[src/rtl/tick_scheduler.sv]
// NUM_CH independent programmable tick dividers that share one valid/ready period-config port.
// Defining TICKSCHED_SQUARE_EN adds a per-channel sq_out square wave that toggles on every tick.
module tick_scheduler #(
    parameter int          NUM_CH         = 3,
    parameter int          CNT_W          = 16,
    parameter int unsigned DEFAULT_PERIOD = 1,
    localparam int         CH_W           = $clog2(NUM_CH) + 1
) (
    input  logic              clk_in,
    input  logic              rst_n,
    input  logic [NUM_CH-1:0] en,
    input  logic              cfg_valid,
    output logic              cfg_ready,
    input  logic [CH_W-1:0]   cfg_ch,
    input  logic [CNT_W-1:0]  cfg_period,
    output logic [NUM_CH-1:0] tick,
`ifdef TICKSCHED_SQUARE_EN
    output logic [NUM_CH-1:0] sq_out,
`endif
    output logic [NUM_CH-1:0] pending
);

    localparam logic [CNT_W-1:0] DEF_P = CNT_W'(DEFAULT_PERIOD);

    logic [NUM_CH-1:0][CNT_W-1:0] cnt_q, cnt_d;
    logic [NUM_CH-1:0][CNT_W-1:0] act_q, act_d;
    logic [NUM_CH-1:0][CNT_W-1:0] pend_q, pend_d;
    logic [NUM_CH-1:0]            pending_q, pending_d;
    logic [NUM_CH-1:0]            tick_q, tick_d;
    logic [NUM_CH-1:0]            cfg_hit;
    logic [NUM_CH-1:0]            wrap;

    // An out-of-range cfg_ch matches no channel, so it is always ready and writes nothing.
    always_comb begin
        // NOTE: every always_comb output gets a default first so no path can infer a latch.
        cfg_ready = 1'b1;
        cfg_hit   = '0;
        for (int c = 0; c < NUM_CH; c++) begin
            if (cfg_ch == CH_W'(c)) begin
                cfg_ready  = ~pending_q[c];
                cfg_hit[c] = cfg_valid & ~pending_q[c];
            end
        end
    end

    always_comb begin
        cnt_d     = cnt_q;
        act_d     = act_q;
        pend_d    = pend_q;
        pending_d = pending_q;
        tick_d    = '0;
        wrap      = '0;
        for (int c = 0; c < NUM_CH; c++) begin
            // ">=" lets a period lowered below the running count wrap on the next edge.
            wrap[c] = en[c] & (cnt_q[c] >= act_q[c]);
            if (!en[c] || wrap[c]) begin
                cnt_d[c] = '0;
            end else begin
                cnt_d[c] = cnt_q[c] + CNT_W'(1);
            end
            tick_d[c] = wrap[c];
            if ((!en[c] || wrap[c]) && pending_q[c]) begin
                act_d[c]     = pend_q[c];
                pending_d[c] = 1'b0;
            end
            // A write is accepted only while nothing is pending, so it never collides with the clear.
            if (cfg_hit[c]) begin
                pend_d[c]    = cfg_period;
                pending_d[c] = 1'b1;
            end
        end
    end

    always_ff @(posedge clk_in or negedge rst_n) begin
        if (!rst_n) begin
            cnt_q     <= '0;
            act_q     <= {NUM_CH{DEF_P}};
            pend_q    <= '0;
            pending_q <= '0;
            tick_q    <= '0;
        end else begin
            // NOTE: sequential state uses non-blocking assignments so every register samples pre-edge values.
            cnt_q     <= cnt_d;
            act_q     <= act_d;
            pend_q    <= pend_d;
            pending_q <= pending_d;
            tick_q    <= tick_d;
        end
    end

    assign tick    = tick_q;
    assign pending = pending_q;

`ifdef TICKSCHED_SQUARE_EN
    logic [NUM_CH-1:0] sq_q, sq_d;

    assign sq_d = sq_q ^ tick_d;

    always_ff @(posedge clk_in or negedge rst_n) begin
        if (!rst_n) begin
            sq_q <= '1;
        end else begin
            sq_q <= sq_d;
        end
    end

    assign sq_out = sq_q;
`endif

endmodule

[config.mk]
export PLATFORM = ihp-sg13g2
export DESIGN_NAME = tick_scheduler
export DESIGN_NICKNAME = d
export VERILOG_FILES = /design/src/rtl/tick_scheduler.sv
export SDC_FILE = /design/constraint.sdc
export NUM_CORES = 1
export LEC_CHECK = 0
export BUFFER_PORTS_ARGS = -buffer_cell sg13g2_buf_1
export CORE_ASPECT_RATIO = 2
export CORE_MARGIN = 25
export CORE_UTILIZATION = 40
export DETAILED_ROUTE_END_ITERATION = 8
export PLACE_DENSITY = 0.57
export SLEW_MARGIN = 20
export SYNTH_ARGS = -nofsm -noshare
export SYNTH_HDL_FRONTEND = slang
export SYNTH_SLANG_ARGS = --single-unit
[constraint.sdc]
create_clock -name clk_in -period 2.3 [get_ports clk_in]
set_clock_uncertainty 0.2 [all_clocks]
set_input_delay 0.115 -clock clk_in [delete_from_list [all_inputs] [get_ports clk_in]]
set_output_delay 0.115 -clock clk_in [all_outputs]
set_load 0.02 [all_outputs]
# --- Word-level counts from Yosys, hierarchy flattened ---
# Index checks and enable logic that the tools add are counted.
totals:
  ff_bits: 150
  inputBits: 25
  output_inout_bits: 7
  elab_cells: 58
op_classes:
  addsub: 3
  magnitude_cmp: 3
  n_eq_ne: 2
  n_mux: 15
  bitwise_logic: 9
  n_reduce_logical: 13
ops:
  columns: ["operator", "n"]
  rows:
  - ["adder 16 x 1 -> 16 bit (second input constant)", 3]
  - [">= comparator 16 bit", 3]
  - ["two-way mux 16 bit", 3]
  - ["two-way mux 1 bit", 12]
  - ["AND 1 bit", 6]
  - ["nonzero test 2 bit", 3]
  - ["== test 3 x 1 -> 1 bit (second input constant)", 1]
  - ["== test 3 x 2 -> 1 bit (second input constant)", 1]
  - ["logical AND 1 bit", 3]
  - ["zero test 1 bit", 3]
  - ["zero test 3 bit", 1]
  - ["logical OR 1 bit", 3]
  - ["NOT 1 bit", 3]

# --- Logic depth before layout (Yosys ltp) ---
# Gate-level depths: netlist of run 1.
logic_depth:
  word_depth: 6
  depth_mapped: 10
  depth_no_buf: 7

# --- Worst setup path after synthesis of run 1 ---
# Ideal clock, no wire load.
synth_timing:
  kind: "reg2reg"
  from: "register cnt_q[41] in the netlist's numbering"
  to: "register act_q[41] in the netlist's numbering"
  setup_time_ns: 0.122
  arrival_time_ns: 1.391
  required_time_ns: 1.978
  path_slack_ns: 0.587
  stages_incl_launch_ff: 11
  path_buffers: 3
  period_less_slack_ns: 1.713
  cell_sequence: "dfrbpq_1 > buf_16 > nor2b_2 > a221oi_1 > nand4_1 > a221oi_1 > nand2_2 > o21ai_1 > buf_8 > buf_16 > mux2_1"
synth_between:
  elab_chain_len: 4
synth_rtl:
  columns: ["element", "line", "source"]
  rows:
  - ["from (decl)", "25", "logic [NUM_CH-1:0][CNT_W-1:0] cnt_q, cnt_d;"]
  - ["from (signal assigned)", "83", "cnt_q <= cnt_d;"]
  - [">= comparator 16 bit", "55", "wrap[c] = en[c] & (cnt_q[c] >= act_q[c]);"]
  - ["AND 1 bit", "55", null]
  - ["logical OR 1 bit", "62", "if ((!en[c] || wrap[c]) && pending_q[c]) begin"]
  - ["logical AND 1 bit", "62", null]
  - ["to (signal assigned)", "77", "act_q <= {NUM_CH{DEF_P}};"]
  - ["to (signal assigned)", "84", "act_q <= act_d;"]
  - ["to (decl)", "26", "logic [NUM_CH-1:0][CNT_W-1:0] act_q, act_d;"]
# No other way between the ends.
# A chain may end at the register's enable or synchronous reset.

# --- Worst setup path in the final report of run 1 ---
layout_timing:
  from: "register cnt_q[41] in the netlist's numbering"
  to: "register act_q[33] in the netlist's numbering"
# The elaborated chain is that of the path after synthesis.

==> results.md, run 1 <==
* Final number of max-transition violations at 0
* Drt total wl at 22000 um
* Setup WS pre-CTS at approximately 0.32 ns
* Area of the die at 53600 um^2
* Number of instances in the synthesized netlist at roughly 630
* Portion of the post-synthesis area used by sequential elements at 57.3%
* Net count after synthesis at 653
* Relative area change from synthesis to final layout at 17.2%
* Arr. time, crit path at approximately 2 ns
* Number of sinks handled by clock tree synthesis at 150
* Number of max-cap violations at 0
* Start of the worst register-to-register path: cnt_q[41]$_DFF_PN0_
* Final TNS setup at 0 ns
* R2R depth at 8
* Count of routing violations after the opening detailed-route iteration at around 360
* Final routed wire length divided by cell count at 28.8 um
* Post-Syn Area per Cell at 20.4 um^2
* Total power divided by cell area at 569 nW/um^2
* CP startpoint kind: register
* Total global routing track utilization at about 5.8%
* Capture point of the worst reg-to-reg path: act_q[33]$_DFFE_PN0P_
* Area of the mapped netlist at 12800 um^2
* Number of routed nets with antenna violations at 0
* Proportion of layout cells with a drive suffix above 1 at 8.91%
* Multiplexer fraction of the synthesized cell area at a little over an eighth
* Part of the cycle the worst path needs at 85.9%
* Critical Path End Type: register
* Remaining DRCs at 0
* Commonest non-fill, non-tap cell in the layout: sg13g2_dfrbpq_1
* Highest clock rate at 0.506 GHz
* Hold Crit Depth at 6
* Pins over their fanout limit at 1
* Placeable Area at 31400 um^2
* Maximum fanout count along the critical path at 8
* Failing checks: fanout limit
* Worst-case hold path end point: pend_q[0]$_DFFE_PN0P_
* Dominant combinational cell family by area after synthesis: simple AND/OR/NAND/NOR gates
* Pin count of the biggest net entering global routing at 17
* Type of the tightest min-delay check: in -> reg
* Die Height at 303 um
* Via-per-instance ratio at 6.25
* I/O Buffers at 31
* Clock edge transition at the registers on the reported setup and hold paths at 0.03 ns
* H-tree levels at 5
* Final critical-path required period at 1.98 ns
* Clock root buffer: sg13g2_buf_8
* XOR/XNOR Fraction of Synth Area at 6.00%
* Hold path startpoint: cfg_ch[2]
* Clock tree buffer depth at 3
* Final weighted congestion of routability-driven global placement at 0.511
* Register-to-register setup slack at 0.32 ns
* Yosys synthesis warning count at 1
* Worst slew pin tran at 0.402 ns
* Post-layout net count at between 700 and 800
* Share of synthesized cell area in and, or, nand and nor gates at 14.6%
* Smallest setup slack after layout at 0.324 ns
* Clock tree from TritonCTS: built
* Vias post-DR at about 4800
* Endpoints failing setup at 0
* Total clock buffers created by CTS at 49
* Diodes inserted at 0
* Slew margin rel. at between 80% and 90%
* Hold violation count in the final report at 0
* Std-Cell Rows at between 60 and 70
* Number of tap cells inserted at 0
* Number of antenna violations at the first check in global routing at 0
* Leftover overflow at the end of global routing at 0
* Number of top-level design ports at 32
* CP Data Required Time at 2.35 ns
* Distinct cell type count of the synthesized netlist at 34
* Total of flip-flops plus latches after synthesis at 150
* Setup repair after global routing missed its margin: false
* Post-synthesis compound-gate area fraction at 4.34%
* Global-route wire length before repair at 34900 um
* Initial DRT Pass Iterations at 4
* Via count of the first global-routing pass at 4912
* HPWL reported at the end of detailed placement at ~17000 um
* Status: complete, but fails checks
* Initial Util at 40.9%
* Worst Setup Path Type: reg -> reg
* Maximum VDD drop at 8.14 mV
* Post-cts gate resize count at 0
* Die width at 177 um
* Commonest non-fill, non-tap cells in the layout: sg13g2_dfrbpq_1 (150), sg13g2_mux2_1 (87), sg13g2_buf_1 (74), sg13g2_nor2_1 (67), sg13g2_inv_1 (44)
* Worst skew pair latency at 0.37 ns
* Leakage power at approximately 1.1 uW
[report_power, final]
part | internal (uW) | switching [uW] | total [uW]
registers | 4380 | 309 | 4690
logic | 558 | 340 | 898
clock network | 2070 | 897 | 2970
[cell usage after synthesis, drive strengths merged]
library cell	n	area, um^2
o21ai	26	236
mux2	93	1700
xor2	21	305
or2	3	29.0
nor2b	31	288
and2	5	45.4
a21o	4	50.8
a221oi	8	116
nor3	9	88.9
and4	3	43.5
dfrbpq	150	7350
nand3	13	118
nand2	23	171
nand3b	2	25.4
xnor2	32	464
nand2b	34	308
nor4	9	98.0
a21oi	11	99.8
a22oi	5	54.2
buf	30	396
or3	1	14.5
nand4	12	131
inv	34	185
nor2	67	486
and3	2	25.4
[metal layers]
| metal | routed length (um) | up-vias | global-route usage, % | part of all wire, % |
|---|---|---|---|---|
| Metal1 | - | 2500 | - | - |
| Metal2 | 13500 | 2183 | 16.6 | 61 |
| Metal4 | 760 | 0 | 0.205 | 3.5 |
| Metal3 | 7750 | 89 | 7.24 | 35 |
| Metal5 | 0 | - | 0 | 0 |
[through the flow]
step | area [um^2] | instances | hold WS [ns] | utilization [%] | total power [uW]
6_report | 15000 | 763 | 0.0831 | 47.9 | 8560
3_3_place_gp | 13100 | 679 | 0.0853 | 41.7 | 5560
2_1_floorplan | 12800 | 628 | 0.00154 | - | 5300
5_1_grt | 15000 | 763 | 0.0788 | 47.9 | 8880
4_1_cts | 15000 | 763 | 0.0326 | 47.9 | 8610
3_5_place_dp | 13100 | 679 | 0.0884 | 41.7 | 5600
[kinds of logic after synthesis]
kind of cell | after synthesis
AO/OA/AOI/OAI | 54
multiplexers | 93
flip-flops | 150
AND/OR/NAND/NOR | 214
buffers and inverters | 64
XOR/XNOR | 53
[flip-flops by register name, indices dropped and copies added (netlist names)]
register and flops:
act_q 48, cnt_q 48, tick 3, pending 3, pend_q 48
[final cells by class]
type,instances,area (um^2)
Clock buffer,49,1500
Fill cell,1732,16300
Sequential cell,150,7350
Inverter,34,185
Multi-Input combinational cell,414,4900
Clock inverter,10,54.4
Timing Repair Buffer,106,1050
[worst max-delay path by stage]
stage | slack (ns) | start | end | depth (start not counted)
4_1_cts | 0.30 | cnt_q[41]$_DFF_PN0_ | act_q[33]$_DFFE_PN0P_ | 8
6_report | 0.32 | cnt_q[41]$_DFF_PN0_ | act_q[33]$_DFFE_PN0P_ | 8
5_1_grt | 0.20 | cnt_q[41]$_DFF_PN0_ | act_q[33]$_DFFE_PN0P_ | 8
3_5_place_dp | 0.32 | cnt_q[41]$_DFF_PN0_ | act_q[33]$_DFFE_PN0P_ | 8
3_3_place_gp | 0.35 | cnt_q[41]$_DFF_PN0_ | act_q[33]$_DFFE_PN0P_ | 8
2_1_floorplan | 0.59 | cnt_q[41]$_DFF_PN0_ | act_q[41]$_DFFE_PN0P_ | 10
[worst max-delay path: stages (launching register included)]
cell,delay (ns)
sg13g2_dfrbpq_1,0.23
sg13g2_nor2b_2,0.12
sg13g2_a221oi_1,0.16
sg13g2_nand4_1,0.21
sg13g2_a221oi_1,0.22
sg13g2_nand2_2,0.11
sg13g2_o21ai_1,0.13
sg13g2_buf_1,0.25
sg13g2_mux2_2,0.23
[timing repair]
item | 4_1_cts | 5_1_grt
hold buffers | 25 | 0
hold endpoints to repair | 82 | 0
setup buffers | 0 | 0
No activity file was read; power rests on OpenSTA's default activity.
==> run 2: changes to the inputs <==
--- a/config.mk
+++ b/config.mk
@@ -7,7 +7,7 @@
 export LEC_CHECK = 0
 export BUFFER_PORTS_ARGS = -buffer_cell sg13g2_buf_1
 export CORE_ASPECT_RATIO = 2
-export CORE_MARGIN = 25
+export CORE_MARGIN = 17
 export CORE_UTILIZATION = 40
 export DETAILED_ROUTE_END_ITERATION = 8
 export PLACE_DENSITY = 0.57
==> results.md, run 2 (synthesized netlist as in run 1, its figures left out) <==
* Clock root buffer: sg13g2_buf_8
* Proportion of layout cells with a drive suffix above 1 at 8.44% (-0.47 points)
* Slew margin rel. at 87.4% (+3.5 points)
* CP startpoint kind: register
* H-tree levels at 5 (unchanged)
* Number of tap cells inserted at 0 (unchanged)
* Cell with the largest stage delay on the worst path: sg13g2_buf_1
* Arr. time, crit path at 2.06 ns (+0.04 ns)
* Commonest non-fill, non-tap cell in the layout: sg13g2_dfrbpq_1
* Cell type with the highest occurrence count on the critical path: sg13g2_a221oi_1
* Part of the cycle the worst path needs at 87.9% (+2.0 points)
* Worst Setup Path Type: reg -> reg
* Final TNS setup at 0 ns (unchanged)
* Post-layout net count at 775 (-0.64%)
* Number of max-cap violations at 0 (unchanged)
* Maximum fanout count along the critical path at 8 (unchanged)
* Initial DRT Pass Iterations at 4 (unchanged)
* Critical Path End Type: register
* Pins over their fanout limit at 1 (unchanged)
* Drt total wl at 21200 um (-3.5%)
* Failing checks: fanout limit
* Highest clock rate at 0.495 GHz (-2.2%)
* Initial Util at 40.7% (-0.16 points)
* Setup repair after global routing missed its margin: false
* Pin count of the biggest net entering global routing at 17 (unchanged)
* Total power divided by cell area at 572 nW/um^2 (+0.40%)
* Die Height at 287 um (-5.3%)
* Number of routed nets with antenna violations at 0 (unchanged)
* Std-Cell Rows at 66 (unchanged)
* Start of the worst register-to-register path: cnt_q[41]$_DFF_PN0_
* Register-to-register setup slack at 0.28 ns (-0.05 ns)
* Final number of max-transition violations at 0 (unchanged)
* Number of antenna violations at the first check in global routing at 0 (unchanged)
* CP Data Required Time at 2.34 ns (about the same)
* Via-per-instance ratio at 6.26 (about the same)
* Area of the die at 46100 um^2 (-14%)
* Logic pwr share at 10.4% (about the same)
* R2R depth at 8 (unchanged)
* Final routed wire length divided by cell count at 28.0 um (-2.8%)
* Share of power burned in the clock network at 34.8% (about the same)
* Leakage power at 1.14 uW (+1.1%)
* Number of setup buffers added after CTS at 0 (unchanged)
* Proportion of total power due to net switching at 18.0% (-0.080 points)
* Hold violation count in the final report at 0 (unchanged)
* Switching power of the nets at 1540 uW (-0.62%)
* Seq pwr share at 54.8% (about the same)
* Placeable Area at 31500 um^2 (+0.38%)
* Count of routing violations after the opening detailed-route iteration at 255 (-29%)
* Number of top-level design ports at 32 (unchanged)
* Final critical-path required period at 2.02 ns (+0.0452 ns)
* Relative area change from synthesis to final layout at 16.6%
* Final weighted congestion of routability-driven global placement at 0.500 (-2.1%)
* Via count of the first global-routing pass at 4820 (-1.9%)
* Global-route wire length before repair at 33400 um (-4.3%)
* Total global routing track utilization at 6.41% (+0.66 points)
* Diodes inserted at 0 (unchanged)
* I/O Buffers at 31 (unchanged)
* HPWL reported at the end of detailed placement at 15900 um (-4.1%)
* Status: complete, but fails checks
* Clock edge transition at the registers on the reported setup and hold paths at 0.03 ns (about the same)
* Type of the tightest min-delay check: in -> async
* Capture point of the worst reg-to-reg path: act_q[47]$_DFFE_PN0P_
* Number of sinks handled by clock tree synthesis at 150 (unchanged)
* Biggest registers after layout: act_q x48, cnt_q x48, pend_q x48
* Worst slew pin tran at 0.315 ns (-0.0874 ns)
* Leftover overflow at the end of global routing at 0 (unchanged)
* Clock tree buffer depth at 3 (unchanged)
* Remaining DRCs at 0 (unchanged)
* Vias post-DR at 4744 (-0.59%)
* Filler cell count in the final layout at 1753 (+1.2%)
* Multi-input logic area at 4900 um^2 (unchanged)
* Maximum VDD drop at 6.11 mV (-25%)
* Clock tree from TritonCTS: built
* Sequential cell area at 7350 um^2 (unchanged)
* Worst skew pair latency at 0.37 ns (about the same)
* Commonest non-fill, non-tap cells in the layout: sg13g2_dfrbpq_1 (150), sg13g2_mux2_1 (87), sg13g2_buf_1 (74), sg13g2_nor2_1 (67), sg13g2_inv_1 (44)
* Total clock buffers created by CTS at 49 (unchanged)
* Endpoints failing setup at 0 (unchanged)
* Internal Pwr Total at 7010 uW (about the same)
* Worst path cell trace: nor2b_2 > a221oi_1 > nand4_1 > a221oi_1 > nand2_2 > o21ai_1 > buf_1 > mux2_2
* Delay of the slowest critical-path stage at 0.26 ns (about the same)
* Die width at 161 um (-9.1%)
* Worst hold margin at 0.0595 ns (-0.0236 ns)
==> run 2: final cells by class <==
class | count | area share (%)
multi-input cells | 414 | 32.8
clock buffers | 49 | 10.1
clock inverters | 10 | 0.364
repair buffers | 101 | 6.43
flip-flops and latches | 150 | 49.2
inverters | 34 | 1.24
==> run 2: what timing repair did <==
item	CTS	global route
hold buffers	24	0
hold endpoints to repair	71	0
resized for setup	0	0
==> run 2: through the flow <==
step,setup slack (ns),util (%),instance area (um^2),cells,total power (uW)
2_1_floorplan,0.587,-,12800,628,5300
3_3_place_gp,0.407,41.3,13000,675,5550
4_1_cts,0.303,47.5,15000,758,8600
6_report,0.279,47.5,15000,758,8550
3_5_place_dp,0.311,41.3,13000,675,5590
5_1_grt,0.159,47.5,15000,758,8870
==> run 2: critical path: cells and delay by family, from the launching register on <==
kind | cells | cell delay [ns]
flip-flops | 1 | 0.23
buffers and inverters | 1 | 0.26
multiplexers | 1 | 0.23
AO/OA/AOI/OAI | 3 | 0.55
AND/OR/NAND/NOR | 3 | 0.42
==> run 2: worst max-delay path by stage <==
stage	start	to	slack [ns]	depth (start not counted)
2_1_floorplan	cnt_q[41]$_DFF_PN0_	act_q[41]$_DFFE_PN0P_	0.59	10
3_3_place_gp	cnt_q[40]$_DFF_PN0_	act_q[47]$_DFFE_PN0P_	0.41	8
3_5_place_dp	cnt_q[41]$_DFF_PN0_	act_q[47]$_DFFE_PN0P_	0.31	8
4_1_cts	cnt_q[41]$_DFF_PN0_	act_q[47]$_DFFE_PN0P_	0.30	8
5_1_grt	cnt_q[41]$_DFF_PN0_	act_q[47]$_DFFE_PN0P_	0.16	8
6_report	cnt_q[41]$_DFF_PN0_	act_q[47]$_DFFE_PN0P_	0.28	8
==> run 2: power groups by stage <==
stage / sequential [uW] / clock [uW] / combinational, uW
finish: 4680 / 2970 / 891
global route: 4760 / 3130 / 977
CTS: 4700 / 3010 / 894
detailed placement: 4720 / 0 / 865
global placement: 4710 / 0 / 845
floorplan: 4600 / 0 / 703
==> run 2: routing by layer <==
metal   vias up  GRT usage [%]  wire length (um)
Metal5        -              0                 0
Metal4        0          0.197               853
Metal3      117           8.14              7580
Metal2     2122           18.6             12800
Metal1     2505              -                 -
